File: src/rtl/buzzer_pkg.sv
// Shared definitions for the buzzer arbiter.
//   SRC_*   : 2-bit source codes, also the priority rank (higher value wins).
//   state_t : arbiter FSM state encoding.
package buzzer_pkg;

  localparam logic [1:0] SRC_KEY  = 2'd0;
  localparam logic [1:0] SRC_TICK = 2'd1;
  localparam logic [1:0] SRC_OK   = 2'd2;
  localparam logic [1:0] SRC_ERR  = 2'd3;

  typedef enum logic {
    ST_IDLE = 1'b0,
    ST_PLAY = 1'b1
  } state_t;

endpackage

File: src/rtl/buzzer_tone_gen.sv
// Square-wave tone generator: half-period counter plus toggle flip-flop.
// Ports:
//   clk, rst_n   : clock, synchronous active-low reset
//   restart      : start a fresh tone this edge (counter 0, level 1)
//   run          : keep the tone running; when low the generator parks at 0
//   half_period  : half-period in clk cycles (>= 1)
//   tone         : level the tone flip-flop takes at the coming edge, so the
//                  parent can register the buzzer pin without adding latency
module buzzer_tone_gen (
  input  logic        clk,
  input  logic        rst_n,
  input  logic        restart,
  input  logic        run,
  input  logic [31:0] half_period,
  output logic        tone
);

  logic [31:0] half_cnt;
  logic [31:0] half_cnt_next;
  logic        tone_q;

  always_comb begin
    half_cnt_next = '0;
    tone          = 1'b0;
    if (restart) begin
      half_cnt_next = '0;
      tone          = 1'b1;
    end else if (run) begin
      if (half_cnt == half_period - 32'd1) begin
        half_cnt_next = '0;
        tone          = ~tone_q;
      end else begin
        half_cnt_next = half_cnt + 32'd1;
        tone          = tone_q;
      end
    end
  end

  always_ff @(posedge clk) begin
    if (!rst_n) begin
      half_cnt <= '0;
      tone_q   <= 1'b0;
    end else begin
      half_cnt <= half_cnt_next;
      tone_q   <= tone;
    end
  end

endmodule

File: src/rtl/buzzer_arbiter.sv
// Shares one piezo buzzer between key-click, countdown-tick, success and
// fail events with fixed priority (err > ok > tick > key) and preemption.
// Each source plays a timed square-wave pattern; the fail pattern has a
// silent window in the middle.
// Ports:
//   clk, rst_n                      : clock, synchronous active-low reset
//   req_key/req_tick/req_ok/req_err : 1-cycle request pulses
//   mute                            : force buzzer low, sequencing continues
//   buzzer                          : registered buzzer pin drive
//   busy                            : a pattern is playing
//   active_src                      : source currently playing (valid when busy)
//   drop_cnt                        : saturating count of lost requests
module buzzer_arbiter
  import buzzer_pkg::*;
#(
  parameter logic [31:0] HALF_KEY  = 32'd50000,
  parameter logic [31:0] HALF_TICK = 32'd100000,
  parameter logic [31:0] HALF_OK   = 32'd25000,
  parameter logic [31:0] HALF_ERR  = 32'd100000,
  parameter logic [31:0] DUR_KEY   = 32'd10000000,
  parameter logic [31:0] DUR_TICK  = 32'd5000000,
  parameter logic [31:0] DUR_OK    = 32'd30000000,
  parameter logic [31:0] DUR_ERR   = 32'd15000000,
  parameter logic [31:0] GAP_LO    = 32'd5000000,
  parameter logic [31:0] GAP_HI    = 32'd10000000
) (
  input  logic       clk,
  input  logic       rst_n,
  input  logic       req_key,
  input  logic       req_tick,
  input  logic       req_ok,
  input  logic       req_err,
  input  logic       mute,
  output logic       buzzer,
  output logic       busy,
  output logic [1:0] active_src,
  output logic [7:0] drop_cnt
);

  function automatic logic [31:0] half_of(input logic [1:0] src);
    case (src)
      SRC_KEY:  return HALF_KEY;
      SRC_TICK: return HALF_TICK;
      SRC_OK:   return HALF_OK;
      default:  return HALF_ERR;
    endcase
  endfunction

  function automatic logic [31:0] dur_of(input logic [1:0] src);
    case (src)
      SRC_KEY:  return DUR_KEY;
      SRC_TICK: return DUR_TICK;
      SRC_OK:   return DUR_OK;
      default:  return DUR_ERR;
    endcase
  endfunction

  function automatic logic [7:0] sat_add(input logic [7:0] a, input logic [2:0] b);
    logic [8:0] sum;
    sum = {1'b0, a} + {6'b0, b};
    return sum[8] ? 8'hFF : sum[7:0];
  endfunction

  state_t      state;
  state_t      state_next;
  logic [31:0] dur_cnt;
  logic [31:0] dur_next;
  logic [1:0]  src_next;
  logic [1:0]  winner;
  logic [2:0]  n_req;
  logic [2:0]  drops;
  logic        any_req;
  logic        ending;
  logic        start;
  logic        in_gap;
  logic        tone;

  always_comb begin
    any_req = req_key | req_tick | req_ok | req_err;
    n_req   = {2'b0, req_key} + {2'b0, req_tick} + {2'b0, req_ok} + {2'b0, req_err};

    if (req_err)       winner = SRC_ERR;
    else if (req_ok)   winner = SRC_OK;
    else if (req_tick) winner = SRC_TICK;
    else               winner = SRC_KEY;

    // The last cycle of a pattern is treated as free: a request arriving then
    // starts its own pattern whatever its priority.
    ending = (state == ST_PLAY) && (dur_cnt == dur_of(active_src) - 32'd1);
    start  = any_req && ((state == ST_IDLE) || ending || (winner >= active_src));

    // Every request that does not start a pattern is lost.
    drops    = start ? (n_req - 3'd1) : n_req;
    src_next = start ? winner : active_src;

    if (start)       state_next = ST_PLAY;
    else if (ending) state_next = ST_IDLE;
    else             state_next = state;

    if (start)                       dur_next = '0;
    else if (state_next == ST_PLAY)  dur_next = dur_cnt + 32'd1;
    else                             dur_next = '0;

    in_gap = (src_next == SRC_ERR) && (dur_next > GAP_LO) && (dur_next < GAP_HI);
  end

  buzzer_tone_gen u_tone (
    .clk         (clk),
    .rst_n       (rst_n),
    .restart     (start),
    .run         (state_next == ST_PLAY),
    .half_period (half_of(src_next)),
    .tone        (tone)
  );

  always_ff @(posedge clk) begin
    if (!rst_n) begin
      state      <= ST_IDLE;
      dur_cnt    <= '0;
      active_src <= SRC_KEY;
      busy       <= 1'b0;
      buzzer     <= 1'b0;
      drop_cnt   <= '0;
    end else begin
      state      <= state_next;
      dur_cnt    <= dur_next;
      active_src <= src_next;
      busy       <= (state_next == ST_PLAY);
      buzzer     <= (state_next == ST_PLAY) && tone && !in_gap && !mute;
      drop_cnt   <= sat_add(drop_cnt, drops);
    end
  end

endmodule

File: config.mk
export PLATFORM = ihp-sg13g2
export DESIGN_NAME = buzzer_arbiter
export DESIGN_NICKNAME = d
export VERILOG_FILES = /design/src/rtl/buzzer_pkg.sv /design/src/rtl/buzzer_tone_gen.sv /design/src/rtl/buzzer_arbiter.sv
export SDC_FILE = /design/constraint.sdc
export NUM_CORES = 1
export LEC_CHECK = 0
export ABC_AREA = 1
export BUFFER_PORTS_ARGS = -buffer_cell sg13g2_buf_1
export CORE_ASPECT_RATIO = 1.75
export CORE_UTILIZATION = 55
export DETAILED_ROUTE_END_ITERATION = 10
export GPL_ROUTABILITY_DRIVEN = 0
export PLACE_DENSITY = 0.77
export SLEW_MARGIN = 20
export SYNTH_ARGS = -nofsm -noshare
export SYNTH_HDL_FRONTEND = slang
export SYNTH_SLANG_ARGS = --single-unit
File: constraint.sdc
create_clock -name clk -period 1.9 [get_ports clk]
set_input_delay 0.285 -clock clk [delete_from_list [all_inputs] [get_ports clk]]
set_output_delay 0.285 -clock clk [all_outputs]
set_load 0.02 [all_outputs]
==> summary.md, run 1 <==
| Metric | Value |
|---|---|
| Outcome | `finished with violations` |
| Violated checks | `fanout limit, setup timing` |
| Slew margin rel. | `0.9068` |
| Cells taking the most area after synthesis | `sg13g2_dfrbpq_1 (47%), sg13g2_nor2_1 (8.9%), sg13g2_nand2_1 (8.7%)` |
| PwrDens | `373.0 mW/mm2` |
| Worst EP required | `2.09 ns` |
| Maximum buffer depth of the clock tree | `2` |
| Crit-path leading delay family | `simple AND/OR/NAND/NOR gates` |
| Metal4 wire length | `2319 um` |
| Synthesized-area fraction occupied by xor and xnor cells | `0.02873` |
| First-pass DRT Iterations | `4` |
| Antenna diode count | `0` |
| Count of port buffers added during placement | `18` |
| TritonCTS clock tree | `built` |
| Layout Nets | `906` |
| Sum of buffers and inverters on the critical path | `3` |
| Setup violators final | `50` |
| Stage delay of the slowest cell on the critical path | `0.19 ns` |
| Vias in the first global route | `4789` |
| Largest driver fanout on the critical path | `4` |
| Worst path arrival time | `2.38 ns` |
| CTS H-Tree Depth | `4` |
| Worst hold path class | `in2reg` |
| Synthesized-area fraction occupied by ao, oa, aoi and oai cells | `0.05409` |
| Leakage Power | `251.4 nW` |
| Number of failing hold endpoints at the final stage | `0` |
| FF+latch count, synth | `77` |
| Dominant combinational cell family by area after synthesis | `simple AND/OR/NAND/NOR gates` |
| # IOs | `19` |
| First-pass GRT wire length | `30230 um` |
| Synth top area share | `0.4667` |
| Endpoint class of the critical path | `flop` |
| Number of clock sinks seen by CTS | `77` |
| Maximum clock frequency | `0.4548 GHz` |
| Transition at the pin with the smallest max-transition slack | `0.2337 ns` |
| Total Die Area | `0.02474 mm2` |
| Yosys warning count | `1` |
| Top cell by count, worst path | `sg13g2_nand3_1` |
| Post-route setup slack | `-0.2988 ns` |
| Overall overflow remaining after global route | `0` |
| Number of buffers added by the clock tree synthesis step | `17` |
| Pins over their fanout limit | `1` |
| Hpwl dp | `12880 um` |
| Total DRC errors in the routed layout | `0` |
| Starting utilization of the core area | `0.5583` |
| Post-CTS Hold Buffers | `0` |
| Core Util, Final | `0.8128` |
| Maximum Capacitance Violations | `0` |
| Filler Cell Count | `565` |
| Setup repair after global routing missed its margin | `yes` |
| Total length of routed Metal3 wires | `5571 um` |
| Wl on Metal2 | `11230 um` |
| Number of cell rows | `42` |
| Clock tree root driver cell | `sg13g2_buf_8` |
| Maximum number of pins on one net before global-route repair | `17` |
| Core Region | `0.01448 mm2` |
| Max IR drop VDD | `4.965 mV` |
| Sequence of cells on the critical path | `nand3_1 -> buf_1 -> nor2b_2 -> nand2_2 -> nor2_2 -> nand3_1 -> nor3_2 -> nand4_1 -> buf_1 -> nor3_2 -> nand3_1 -> buf_4 -> nor2_2 -> nand3_1 -> nand3_1 -> nand3_1 -> nor2b_2 -> nand3_1 -> nor2_1 -> nor2_1` |
| Minimum period implied by the final worst setup slack | `2.199 ns` |
| Worst setup skew after layout | `0.007795 ns` |
| Pins Over Slew Limit | `0` |
| Mean number of vias per cell | `5.512` |
| Startpoint types | `flop` |
| Critical Path Slowest Stage Cell | `sg13g2_dfrbpq_2` |
| WS Path Type | `reg2reg` |
| Post-placement cell area | `0.009849 mm2` |
| Predominant post-synthesis flop cell | `sg13g2_dfrbpq_1` |
| Tap cells | `0` |
| All-Layer GR Usage | `0.1101` |
| Largest area contributor in the synthesized netlist | `sg13g2_dfrbpq_1` |
| Clock network latency to the later pin of the worst-skew pair | `0.30 ns` |
| Non-Filler Cell Area, Final | `0.01177 mm2` |
| Remaining number of nets flagged by the antenna check after routing | `0` |
| Average cell area after synthesis | `13.47 um2` |
| Initial antenna violation count | `0` |
| Horiz. Die Dim | `126.6 um` |
| Die height | `195.4 um` |
| Routed length per placed instance | `21.01 um` |
| Instance count of the mapped netlist | `600` |
| Mux contribution to synthesized area | `0` |
| Simple-gate share of the synthesized area | `0.3798` |
| Wire length reported by the detailed router | `19120 um` |
| Clock slew seen by the registers of the worst setup and hold paths | `0.03 ns` |
| Area delta synth->final | `45.59%` |
| Proportion of synthesized chip area in sequential cells | `0.4667` |
| Total vias in the final route | `5016` |
| Initial DRC count | `459` |
| Post-synthesis instance area | `0.008083 mm2` |
| Share of final-layout standard cells stronger than drive strength 1 | `0.1923` |
| Part of the cycle the worst path needs | `1.157` |
| Synth cell types | `29` |
timing repair:
| item | 4_1_cts | 5_1_grt |
|---|---|---|
| setup endpoints to repair | 48 | 71 |
| setup buffers | 66 | 23 |
| gates resized for setup | 70 | 47 |
| pin swaps | 23 | 27 |
placed cells by master, fill, tap and decap left out, types with 3 or more instances in the layout:
cell               n
sg13g2_buf_1     202
sg13g2_inv_1      84
sg13g2_nor2_1     80
sg13g2_tiehi      77
sg13g2_dfrbpq_1   73
sg13g2_nand2_1    64
sg13g2_nand3_1    46
sg13g2_nand2_2    40
sg13g2_nor3_2     39
sg13g2_nor2_2     22
sg13g2_buf_16     20
sg13g2_o21ai_1    18
sg13g2_a21oi_1    15
sg13g2_nor3_1     15
sg13g2_a21oi_2    14
sg13g2_nand4_1    13
sg13g2_nand2b_1   12
sg13g2_xnor2_1    12
sg13g2_buf_2      12
sg13g2_nor4_1      9
sg13g2_buf_8       6
sg13g2_nor2b_2     5
sg13g2_inv_2       4
sg13g2_xor2_1      4
sg13g2_nor2b_1     4
sg13g2_dfrbpq_2    4
sg13g2_buf_4       4
sg13g2_nor4_2      3
Yosys cell counts (all sizes together), types with 4 or more instances:
master    n
nor2    102
dfrbpq   77
o21ai    18
nand2   104
xnor2    12
nor2b     9
nand2b   12
inv      85
buf      13
nor3     54
xor2      4
a21oi    29
nand4    13
nand3    46
nor4     12
sequential cells by signal, indices dropped and copies added, names as in the netlist:
signal,cells
active_src,2
u_tone.half_cnt,32
state,1
drop_cnt,8
buzzer,1
u_tone.tone_q,1
dur_cnt,32
power breakdown:
| part | total (mW) | internal (mW) | switching [mW] |
|---|---|---|---|
| clock network | 1.89 | 1.32 | 0.563 |
| logic | 0.258 | 0.102 | 0.156 |
| registers | 2.25 | 2.23 | 0.0148 |
layout make-up:
cell class / instances / area, um2 / area share
Clock buffer: 27 / 821.9 / 0.06984
Tie cell: 77 / 558.8 / 0.04749
Sequential cell: 77 / 3779 / 0.3212
Inverter: 85 / 469.9 / 0.03993
Multi-Input combinational cell: 424 / 4262 / 0.3622
Clock inverter: 3 / 16.33 / 0.001388
Timing Repair Buffer: 217 / 1860 / 0.1580
worst paths after layout:
kind / start / endpoint / slack (ns) / cells past startpoint
worst max-delay path: dur_cnt[0] / buzzer / -0.30 / 20
worst min-delay path: mute / buzzer / 0.22 / 3
worst max register to register: dur_cnt[0] / buzzer / -0.30 / 20
worst min register to register: drop_cnt[6] / drop_cnt[6] / 0.31 / 2
cell families (layout without fill, tap and decap cells):
logic type                Yosys count  after routing
AOI/OAI and AO/OA                  48             48
xor gates and xnor gates           16             16
buffers and inverters              98            332
DFF                                77             77
other                               1             77
and+or+nand+nor                   360            360
layer usage:
metal   GRT usage  vias to the layer above  part of all wire
Metal1          -                     2540                 -
Metal5          0                        -                 0
Metal2     0.3296                     2159              0.59
Metal4    0.02083                        0              0.12
Metal3     0.1160                      317              0.29
metrics by stage:
stage          hold slack (ns)  setup slack, ns  total power [mW]  cells  setup TNS (ns)
2_1_floorplan           0.2481          -0.1704             2.391    676         -0.7299
3_3_place_gp            0.2897          -0.1831             2.457    820          -4.185
3_5_place_dp            0.3020          -0.2335             2.468    820          -7.276
4_1_cts                 0.2104          -0.1930             4.394    913          -5.136
5_1_grt                 0.2090          -0.4304             4.511    910          -17.84
6_report                0.2167          -0.2988             4.390    910          -10.05
tightest hold or removal path, stage by stage:
cell	delay, ns
sg13g2_buf_1	0.06
sg13g2_nand2b_1	0.09
sg13g2_nor2_1	0.04
Note: power is estimated with default switching activity, not from simulation.
==> run 2, diff against run 1 <==
--- a/config.mk
+++ b/config.mk
@@ -16,3 +16,4 @@
 export SYNTH_ARGS = -nofsm -noshare
 export SYNTH_HDL_FRONTEND = slang
 export SYNTH_SLANG_ARGS = --single-unit
+export TNS_END_PERCENT = 10
==> run 2 against run 1 <==
The flow still finishes with violations (fanout limit, setup timing); sequential power is essentially flat; critical path depth grew 6; sequential cell count is the same; via count grew 1.8%; sequential share of layout area grew 0.82 points; count of clock-buffer cells in the layout shrank 10; maximum frequency shrank 2.8%; first-iteration DRC count shrank 5.0%; combinational power shrank 5%; critical endpoint is now u_tone.half_cnt[7]; largest power group unchanged.
==> summary.md, run 2 (same netlist as run 1, synthesis figures left out) <==
| Metric | Value |
|---|---|
| Outcome | `finished with violations` |
| Violated checks | `fanout limit, setup timing` |
| Post-route setup slack | `-0.3612 ns (-0.06234 ns)` |
| Leakage Power | `265.8 nW (+5.7%)` |
| Clock slew seen by the registers of the worst setup and hold paths | `0.03 ns (about the same)` |
| Top cell by count, worst path | `sg13g2_buf_1` |
| Max IR drop VDD | `4.202 mV (-15%)` |
| Area delta synth->final | `41.84%` |
| Number of clock sinks seen by CTS | `77 (unchanged)` |
| Clock network latency to the later pin of the worst-skew pair | `0.30 ns (about the same)` |
| Mean number of vias per cell | `5.637 (+2.3%)` |
| Worst path arrival time | `2.43 ns (+0.05 ns)` |
| Number of cell rows | `42 (unchanged)` |
| Core Region | `0.01448 mm2 (unchanged)` |
| Worst slack on hold paths | `0.2263 ns (+0.009616 ns)` |
| Share of final-layout standard cells stronger than drive strength 1 | `0.1424 (-0.04992)` |
| Number of failing hold endpoints at the final stage | `0 (unchanged)` |
| Commonest cells after routing, fill and taps aside | `sg13g2_buf_1 (203), sg13g2_nor2_1 (90), sg13g2_inv_1 (85), sg13g2_nand2_1 (78), sg13g2_tiehi (77)` |
| Slew margin rel. | `0.9174 (+0.01065)` |
| All-Layer GR Usage | `0.1030 (-0.007066)` |
| Post-CTS Hold Buffers | `0 (unchanged)` |
| Crit Reg-Reg Endpoint | `u_tone.half_cnt[7]` |
| Placement-stage worst setup slack | `-0.2976 ns (-0.06403 ns)` |
| Total vias in the final route | `5107 (+1.8%)` |
| Final total negative setup slack | `-8.534 ns (+1.513 ns)` |
| Overall overflow remaining after global route | `0 (unchanged)` |
| TritonCTS clock tree | `built` |
| Stage delay of the slowest cell on the critical path | `0.18 ns (about the same)` |
| Layout Nets | `912 (+0.66%)` |
| Maximum clock frequency | `0.4423 GHz (-2.8%)` |
| Setup violators final | `49 (-2.0%)` |
| Tap cells | `0 (unchanged)` |
| Worst setup skew after layout | `0.005539 ns (-0.002256 ns)` |
| Startpoint types | `flop` |
| Most common library cell in the layout ignoring fill and taps | `sg13g2_buf_1` |
| Part of the total power dissipated in sequential elements | `0.524 (+0.012)` |
| Internal power | `3.589 mW (-1.8%)` |
| Initial DRC count | `436 (-5.0%)` |
| Post-placement cell area | `0.009849 mm2 (unchanged)` |
| Setup repair after global routing missed its margin | `yes` |
| Cell Count, Final, Fillers Out | `906 (-0.44%)` |
| Largest driver fanout on the critical path | `3 (-1)` |
| Remaining number of nets flagged by the antenna check after routing | `0 (unchanged)` |
| WS Path Type | `reg2reg` |
| Minimum period implied by the final worst setup slack | `2.261 ns (+0.06235 ns)` |
| Combinational group share of total power | `0.057 (-0.002)` |
| Filler Cell Count | `591 (+4.6%)` |
| Endpoint class of the critical path | `flop` |
| CTS H-Tree Depth | `4 (unchanged)` |
| First-pass GRT wire length | `28270 um (-6.5%)` |
| Part of the cycle the worst path needs | `1.190 (+0.03281)` |
| PwrDens | `373.9 mW/mm2 (+0.25%)` |
| # IOs | `19 (unchanged)` |
| Setup slack on the worst flop-to-flop path | `-0.36 ns (-0.06 ns)` |
| First-pass DRT Iterations | `4 (unchanged)` |
| Critical Path Slowest Stage Cell | `sg13g2_dfrbpq_2` |
| Reg-to-reg critical path startpoint | `u_tone.half_cnt[1]` |
| Switching Share | `0.1628 (-0.004453)` |
| Maximum buffer depth of the clock tree | `2 (unchanged)` |
| Routed length per placed instance | `20.51 um (-2.4%)` |
| Maximum number of pins on one net before global-route repair | `17 (unchanged)` |
| Horiz. Die Dim | `126.6 um (unchanged)` |
| Vias in the first global route | `4383 (-8.5%)` |
| Cell count after placement | `834 (+1.7%)` |
| Hpwl dp | `13160 um (+2.1%)` |
| Largest regs | `dur_cnt x32, u_tone.half_cnt x32, drop_cnt x8` |
| Transition at the pin with the smallest max-transition slack | `0.2070 ns (-0.02670 ns)` |
| Total Die Area | `0.02474 mm2 (unchanged)` |
| Pins Over Slew Limit | `0 (unchanged)` |
| Non-Filler Cell Area, Final | `0.01147 mm2 (-2.6%)` |
| Switching Power | `0.6980 mW (-4.9%)` |
| Wire length reported by the detailed router | `18590 um (-2.8%)` |
| Worst reg-to-reg path cell count | `26 (+30%)` |
| Number of cells traversed by the worst hold path | `3 (unchanged)` |
| Initial antenna violation count | `0 (unchanged)` |
| Total DRC errors in the routed layout | `0 (unchanged)` |
| Antenna diode count | `0 (unchanged)` |
| Worst EP required | `2.07 ns (-0.02 ns)` |
| Clock tree root driver cell | `sg13g2_buf_8` |
| Die height | `195.4 um (unchanged)` |
| Starting utilization of the core area | `0.5583 (unchanged)` |
| Number of buffers added by the clock tree synthesis step | `17 (unchanged)` |
| Hold path endpoint | `buzzer` |
| Maximum Capacitance Violations | `0 (unchanged)` |
| Pins over their fanout limit | `1 (unchanged)` |
| Worst hold path class | `in2reg` |
| Count of port buffers added during placement | `18 (unchanged)` |
| Proportion of power drawn by the clock network | `0.419 (-0.011)` |
| HP Start | `mute` |
## run 2: cell types whose count changed in the layout (fill, tap and decap cells not counted), sizes merged
| cell | before | now |
|---|---|---|
| buf | 244 | 240 |
## run 2: metal layers
metal | global-route usage | routed length [um] | vias to the layer above
Metal5 | 0 | 0 | -
Metal4 | 0.001674 | 1785 | 0
Metal3 | 0.1095 | 5646 | 309
Metal2 | 0.3251 | 11150 | 2245
Metal1 | - | - | 2553
## run 2: worst max path at each step
stage | startpoint | endpoint | slack, ns | depth (start not counted)
2_1_floorplan | dur_cnt[0] | buzzer | -0.18 | 17
3_3_place_gp | dur_cnt[2] | u_tone.half_cnt[29] | -0.19 | 24
3_5_place_dp | dur_cnt[0] | u_tone.half_cnt[14] | -0.30 | 24
4_1_cts | dur_cnt[2] | buzzer | -0.21 | 19
5_1_grt | u_tone.half_cnt[1] | u_tone.half_cnt[7] | -0.55 | 26
6_report | u_tone.half_cnt[1] | u_tone.half_cnt[7] | -0.36 | 26
## run 2: power by group through the flow
| stage | Clock [mW] | Combinational (mW) | Sequential (mW) |
|---|---|---|---|
| detailed placement | 0 | 0.197 | 2.26 |
| CTS | 1.82 | 0.227 | 2.24 |
| global route | 1.88 | 0.269 | 2.25 |
| global placement | 0 | 0.191 | 2.26 |
| finish | 1.80 | 0.245 | 2.25 |
| floorplan | 0 | 0.108 | 2.27 |
## run 2: area by class of cell
cell class                 count  area (um2)  area share
clock inverter                 3       16.33    0.001424
timing repair buffer         223        1804      0.1573
clock buffer                  17       749.3     0.06536
sequential                    77        3776      0.3293
inverter                      85       468.1     0.04083
multi-input combinational    424        4093      0.3570
tie                           77       558.8     0.04874
## run 2: worst max-delay path: cells and delay by family (launching register included)
kind                   cells  cell delay, ns
flip-flops                 1            0.18
buffers and inverters     20            1.41
AND/OR/NAND/NOR            6            0.55
## run 2: what timing repair did
item,4_1_cts,5_1_grt
setup endpoints to repair,51,57
setup buffers,28,29
gates resized for setup,62,23
pin swaps,19,15
## run 2: stage by stage
step / utilization / power, mW
2_1_floorplan: - / 2.380
3_3_place_gp: 0.6802 / 2.453
3_5_place_dp: 0.6802 / 2.458
4_1_cts: 0.7719 / 4.293
5_1_grt: 0.7919 / 4.393
6_report: 0.7919 / 4.287
==> run 3, diff against run 2 <==
--- a/config.mk
+++ b/config.mk
@@ -12,6 +12,8 @@
 export DETAILED_ROUTE_END_ITERATION = 10
 export GPL_ROUTABILITY_DRIVEN = 0
 export PLACE_DENSITY = 0.77
+export RECOVER_POWER = 100
+export SKIP_CTS_REPAIR_TIMING = 1
 export SLEW_MARGIN = 20
 export SYNTH_ARGS = -nofsm -noshare
 export SYNTH_HDL_FRONTEND = slang
==> run 3 against run 2 <==
Count of clock-buffer cells in the layout is the same; core utilization shrank 2.6 points; die area did not move; critical path depth decreased by 7; clock skew grew 0.0025 ns; critical endpoint is now buzzer; worst setup slack improved by 0.091 ns; non-clock buffer count decreased by 34; the run still ends with fanout limit, setup timing unresolved.
==> summary.md, run 3 (same netlist as run 1, synthesis figures left out) <==
| Metric | Value |
|---|---|
| Worst hold path class | `in2reg` |
| Largest regs | `dur_cnt x32, u_tone.half_cnt x32, drop_cnt x8` |
| Reg-to-reg critical path startpoint | `dur_cnt[1]` |
| Total vias in the final route | `4918 (-3.7%)` |
| Total Die Area | `0.02474 mm2 (unchanged)` |
| Slew margin rel. | `0.9137 (-0.003724)` |
| Total DRC errors in the routed layout | `0 (unchanged)` |
| Worst reg-to-reg path cell count | `19 (-27%)` |
| Antenna diode count | `0 (unchanged)` |
| Mean number of vias per cell | `5.640 (about the same)` |
| Setup slack on the worst flop-to-flop path | `-0.27 ns (+0.09 ns)` |
| Worst Setup SP | `dur_cnt[1]` |
| Core Util, Final | `0.7657 (-0.02619)` |
| Setup repair after global routing missed its margin | `yes` |
| Maximum number of pins on one net before global-route repair | `17 (unchanged)` |
| Vias in the first global route | `4218 (-3.8%)` |
| Clock tree root driver cell | `sg13g2_buf_8` |
| # IOs | `19 (unchanged)` |
| Maximum clock frequency | `0.4608 GHz (+4.2%)` |
| Count of port buffers added during placement | `18 (unchanged)` |
| Clock network latency to the later pin of the worst-skew pair | `0.30 ns (about the same)` |
| Worst EP required | `2.07 ns (about the same)` |
| First-pass GRT wire length | `26570 um (-6.0%)` |
| Area occupied by multi-input gates | `0.004041 mm2 (-1.3%)` |
| Crit Reg-Reg Endpoint | `buzzer` |
| Maximum buffer depth of the clock tree | `2 (unchanged)` |
| Minimum period implied by the final worst setup slack | `2.170 ns (-0.09123 ns)` |
| HP Start | `mute` |
| Startpoint types | `flop` |
| Overall overflow remaining after global route | `0 (unchanged)` |
| Violated checks | `fanout limit, setup timing` |
| Area delta synth->final | `37.15%` |
| Most common library cell in the layout ignoring fill and taps | `sg13g2_buf_1` |
| CTS H-Tree Depth | `4 (unchanged)` |
| Share of final-layout standard cells stronger than drive strength 1 | `0.1319 (-0.01050)` |
| Outcome | `finished with violations` |
| Number of failing hold endpoints at the final stage | `0 (unchanged)` |
| Die height | `195.4 um (unchanged)` |
| Number of buffers added by the clock tree synthesis step | `17 (unchanged)` |
| Maximum Capacitance Violations | `0 (unchanged)` |
| Layout Nets | `878 (-3.7%)` |
| All-Layer GR Usage | `0.09679 (-0.006244)` |
| Filler Cell Count | `646 (+9.3%)` |
| Storage element area | `0.003772 mm2 (about the same)` |
| Part of the cycle the worst path needs | `1.142 (-0.04802)` |
| Number of cells traversed by the worst hold path | `3 (unchanged)` |
| Remaining number of nets flagged by the antenna check after routing | `0 (unchanged)` |
| Endpoint class of the critical path | `flop` |
| Number of cell rows | `42 (unchanged)` |
| Commonest cells after routing, fill and taps aside | `sg13g2_buf_1 (171), sg13g2_nor2_1 (91), sg13g2_inv_1 (84), sg13g2_nand2_1 (81)` |
| Initial DRC count | `375 (-14%)` |
| Core Region | `0.01448 mm2 (unchanged)` |
| PwrDens | `383.7 mW/mm2 (+2.6%)` |
| Pins Over Slew Limit | `0 (unchanged)` |
| First-pass DRT Iterations | `4 (unchanged)` |
| Number of clock sinks seen by CTS | `77 (unchanged)` |
| Leakage Power | `276.9 nW (+4.2%)` |
| WS Path Type | `reg2reg` |
| Horiz. Die Dim | `126.6 um (unchanged)` |
| Starting utilization of the core area | `0.5583 (unchanged)` |
| TritonCTS clock tree | `built` |
| Pins over their fanout limit | `1 (unchanged)` |
| Routed length per placed instance | `20.12 um (-1.9%)` |
| Worst path arrival time | `2.34 ns (-0.09 ns)` |
| Tap cells | `0 (unchanged)` |
| Largest driver fanout on the critical path | `4 (+1)` |
| Transition at the pin with the smallest max-transition slack | `0.2163 ns (+0.009336 ns)` |
| Hpwl dp | `13160 um (unchanged)` |
| Post-route setup slack | `-0.2699 ns (+0.09124 ns)` |
| Worst setup skew after layout | `0.008034 ns (+0.002495 ns)` |
| Wire length reported by the detailed router | `17540 um (-5.6%)` |
| Hold path endpoint | `buzzer` |
| Clock slew seen by the registers of the worst setup and hold paths | `0.03 ns (about the same)` |
| Initial antenna violation count | `0 (unchanged)` |
| Placement-stage worst setup slack | `-0.2976 ns (unchanged)` |
| Max IR drop VDD | `5.799 mV (+38%)` |
| Setup violators final | `50 (+2.0%)` |
run 3: cell types whose count changed in the layout (fill, tap and decap cells not counted), sizes merged:
cell,previous run,this run
buf,240,206
run 3: per-stage QoR:
stage	setup TNS (ns)	total power, mW	instances	area [um2]	hold WS, ns
after floorplan	-1.572	2.380	676	8638	0.2586
after global placement	-6.597	2.453	834	9849	0.2934
after detailed placement	-11.36	2.458	834	9849	0.3107
after CTS	-13.31	4.266	854	10610	0.2222
after global routing	-20.73	4.364	872	11090	0.2162
final	-9.740	4.254	872	11090	0.2236
run 3: final cells by class:
class                   instances  share of cell area
inverters                      85             0.04239
flip-flops and latches         77              0.3403
tie cells                      77             0.05041
clock inverters                 3            0.001473
clock buffers                  17             0.06759
repair buffers                189              0.1334
multi-input cells             424              0.3645
run 3: worst max-delay path by stage:
stage / end / slack, ns / cells after the start
2_1_floorplan: buzzer / -0.18 / 17
3_3_place_gp: u_tone.half_cnt[29] / -0.19 / 24
3_5_place_dp: u_tone.half_cnt[14] / -0.30 / 24
4_1_cts: buzzer / -0.36 / 26
5_1_grt: drop_cnt[4] / -0.48 / 22
6_report: buzzer / -0.27 / 19
run 3: power breakdown:
part | switching (mW) | internal [mW] | total (mW)
clock | 0.529 | 1.26 | 1.79
sequential | 0.0140 | 2.23 | 2.24
combinational | 0.137 | 0.0814 | 0.218
total | 0.679 | 3.57 | 4.25
run 3: critical path, stage by stage, from the launching register on:
cell and delay, ns:
sg13g2_dfrbpq_1 0.18, sg13g2_nand3_1 0.12, sg13g2_nor2b_2 0.08, sg13g2_nand2_2 0.06, sg13g2_nor2_2 0.06, sg13g2_nand3_1 0.12, sg13g2_nor3_2 0.18, sg13g2_nand4_1 0.22
sg13g2_nor3_2 0.13, sg13g2_nand3_1 0.10, sg13g2_buf_4 0.10, sg13g2_nor3_2 0.13, sg13g2_nand3_1 0.16, sg13g2_nand2_1 0.07, sg13g2_nand2_2 0.06, sg13g2_nor2_1 0.10
sg13g2_nor3_1 0.06, sg13g2_nand2_1 0.04, sg13g2_nor2_1 0.03, sg13g2_nor2_1 0.05
run 3: per-layer routing:
| layer | up-vias | wire length [um] | track usage |
|---|---|---|---|
| Metal5 | - | 0 | 0 |
| Metal4 | 0 | 1608 | 0.002232 |
| Metal3 | 280 | 5399 | 0.1042 |
| Metal2 | 2165 | 10540 | 0.3030 |
| Metal1 | 2473 | - | - |
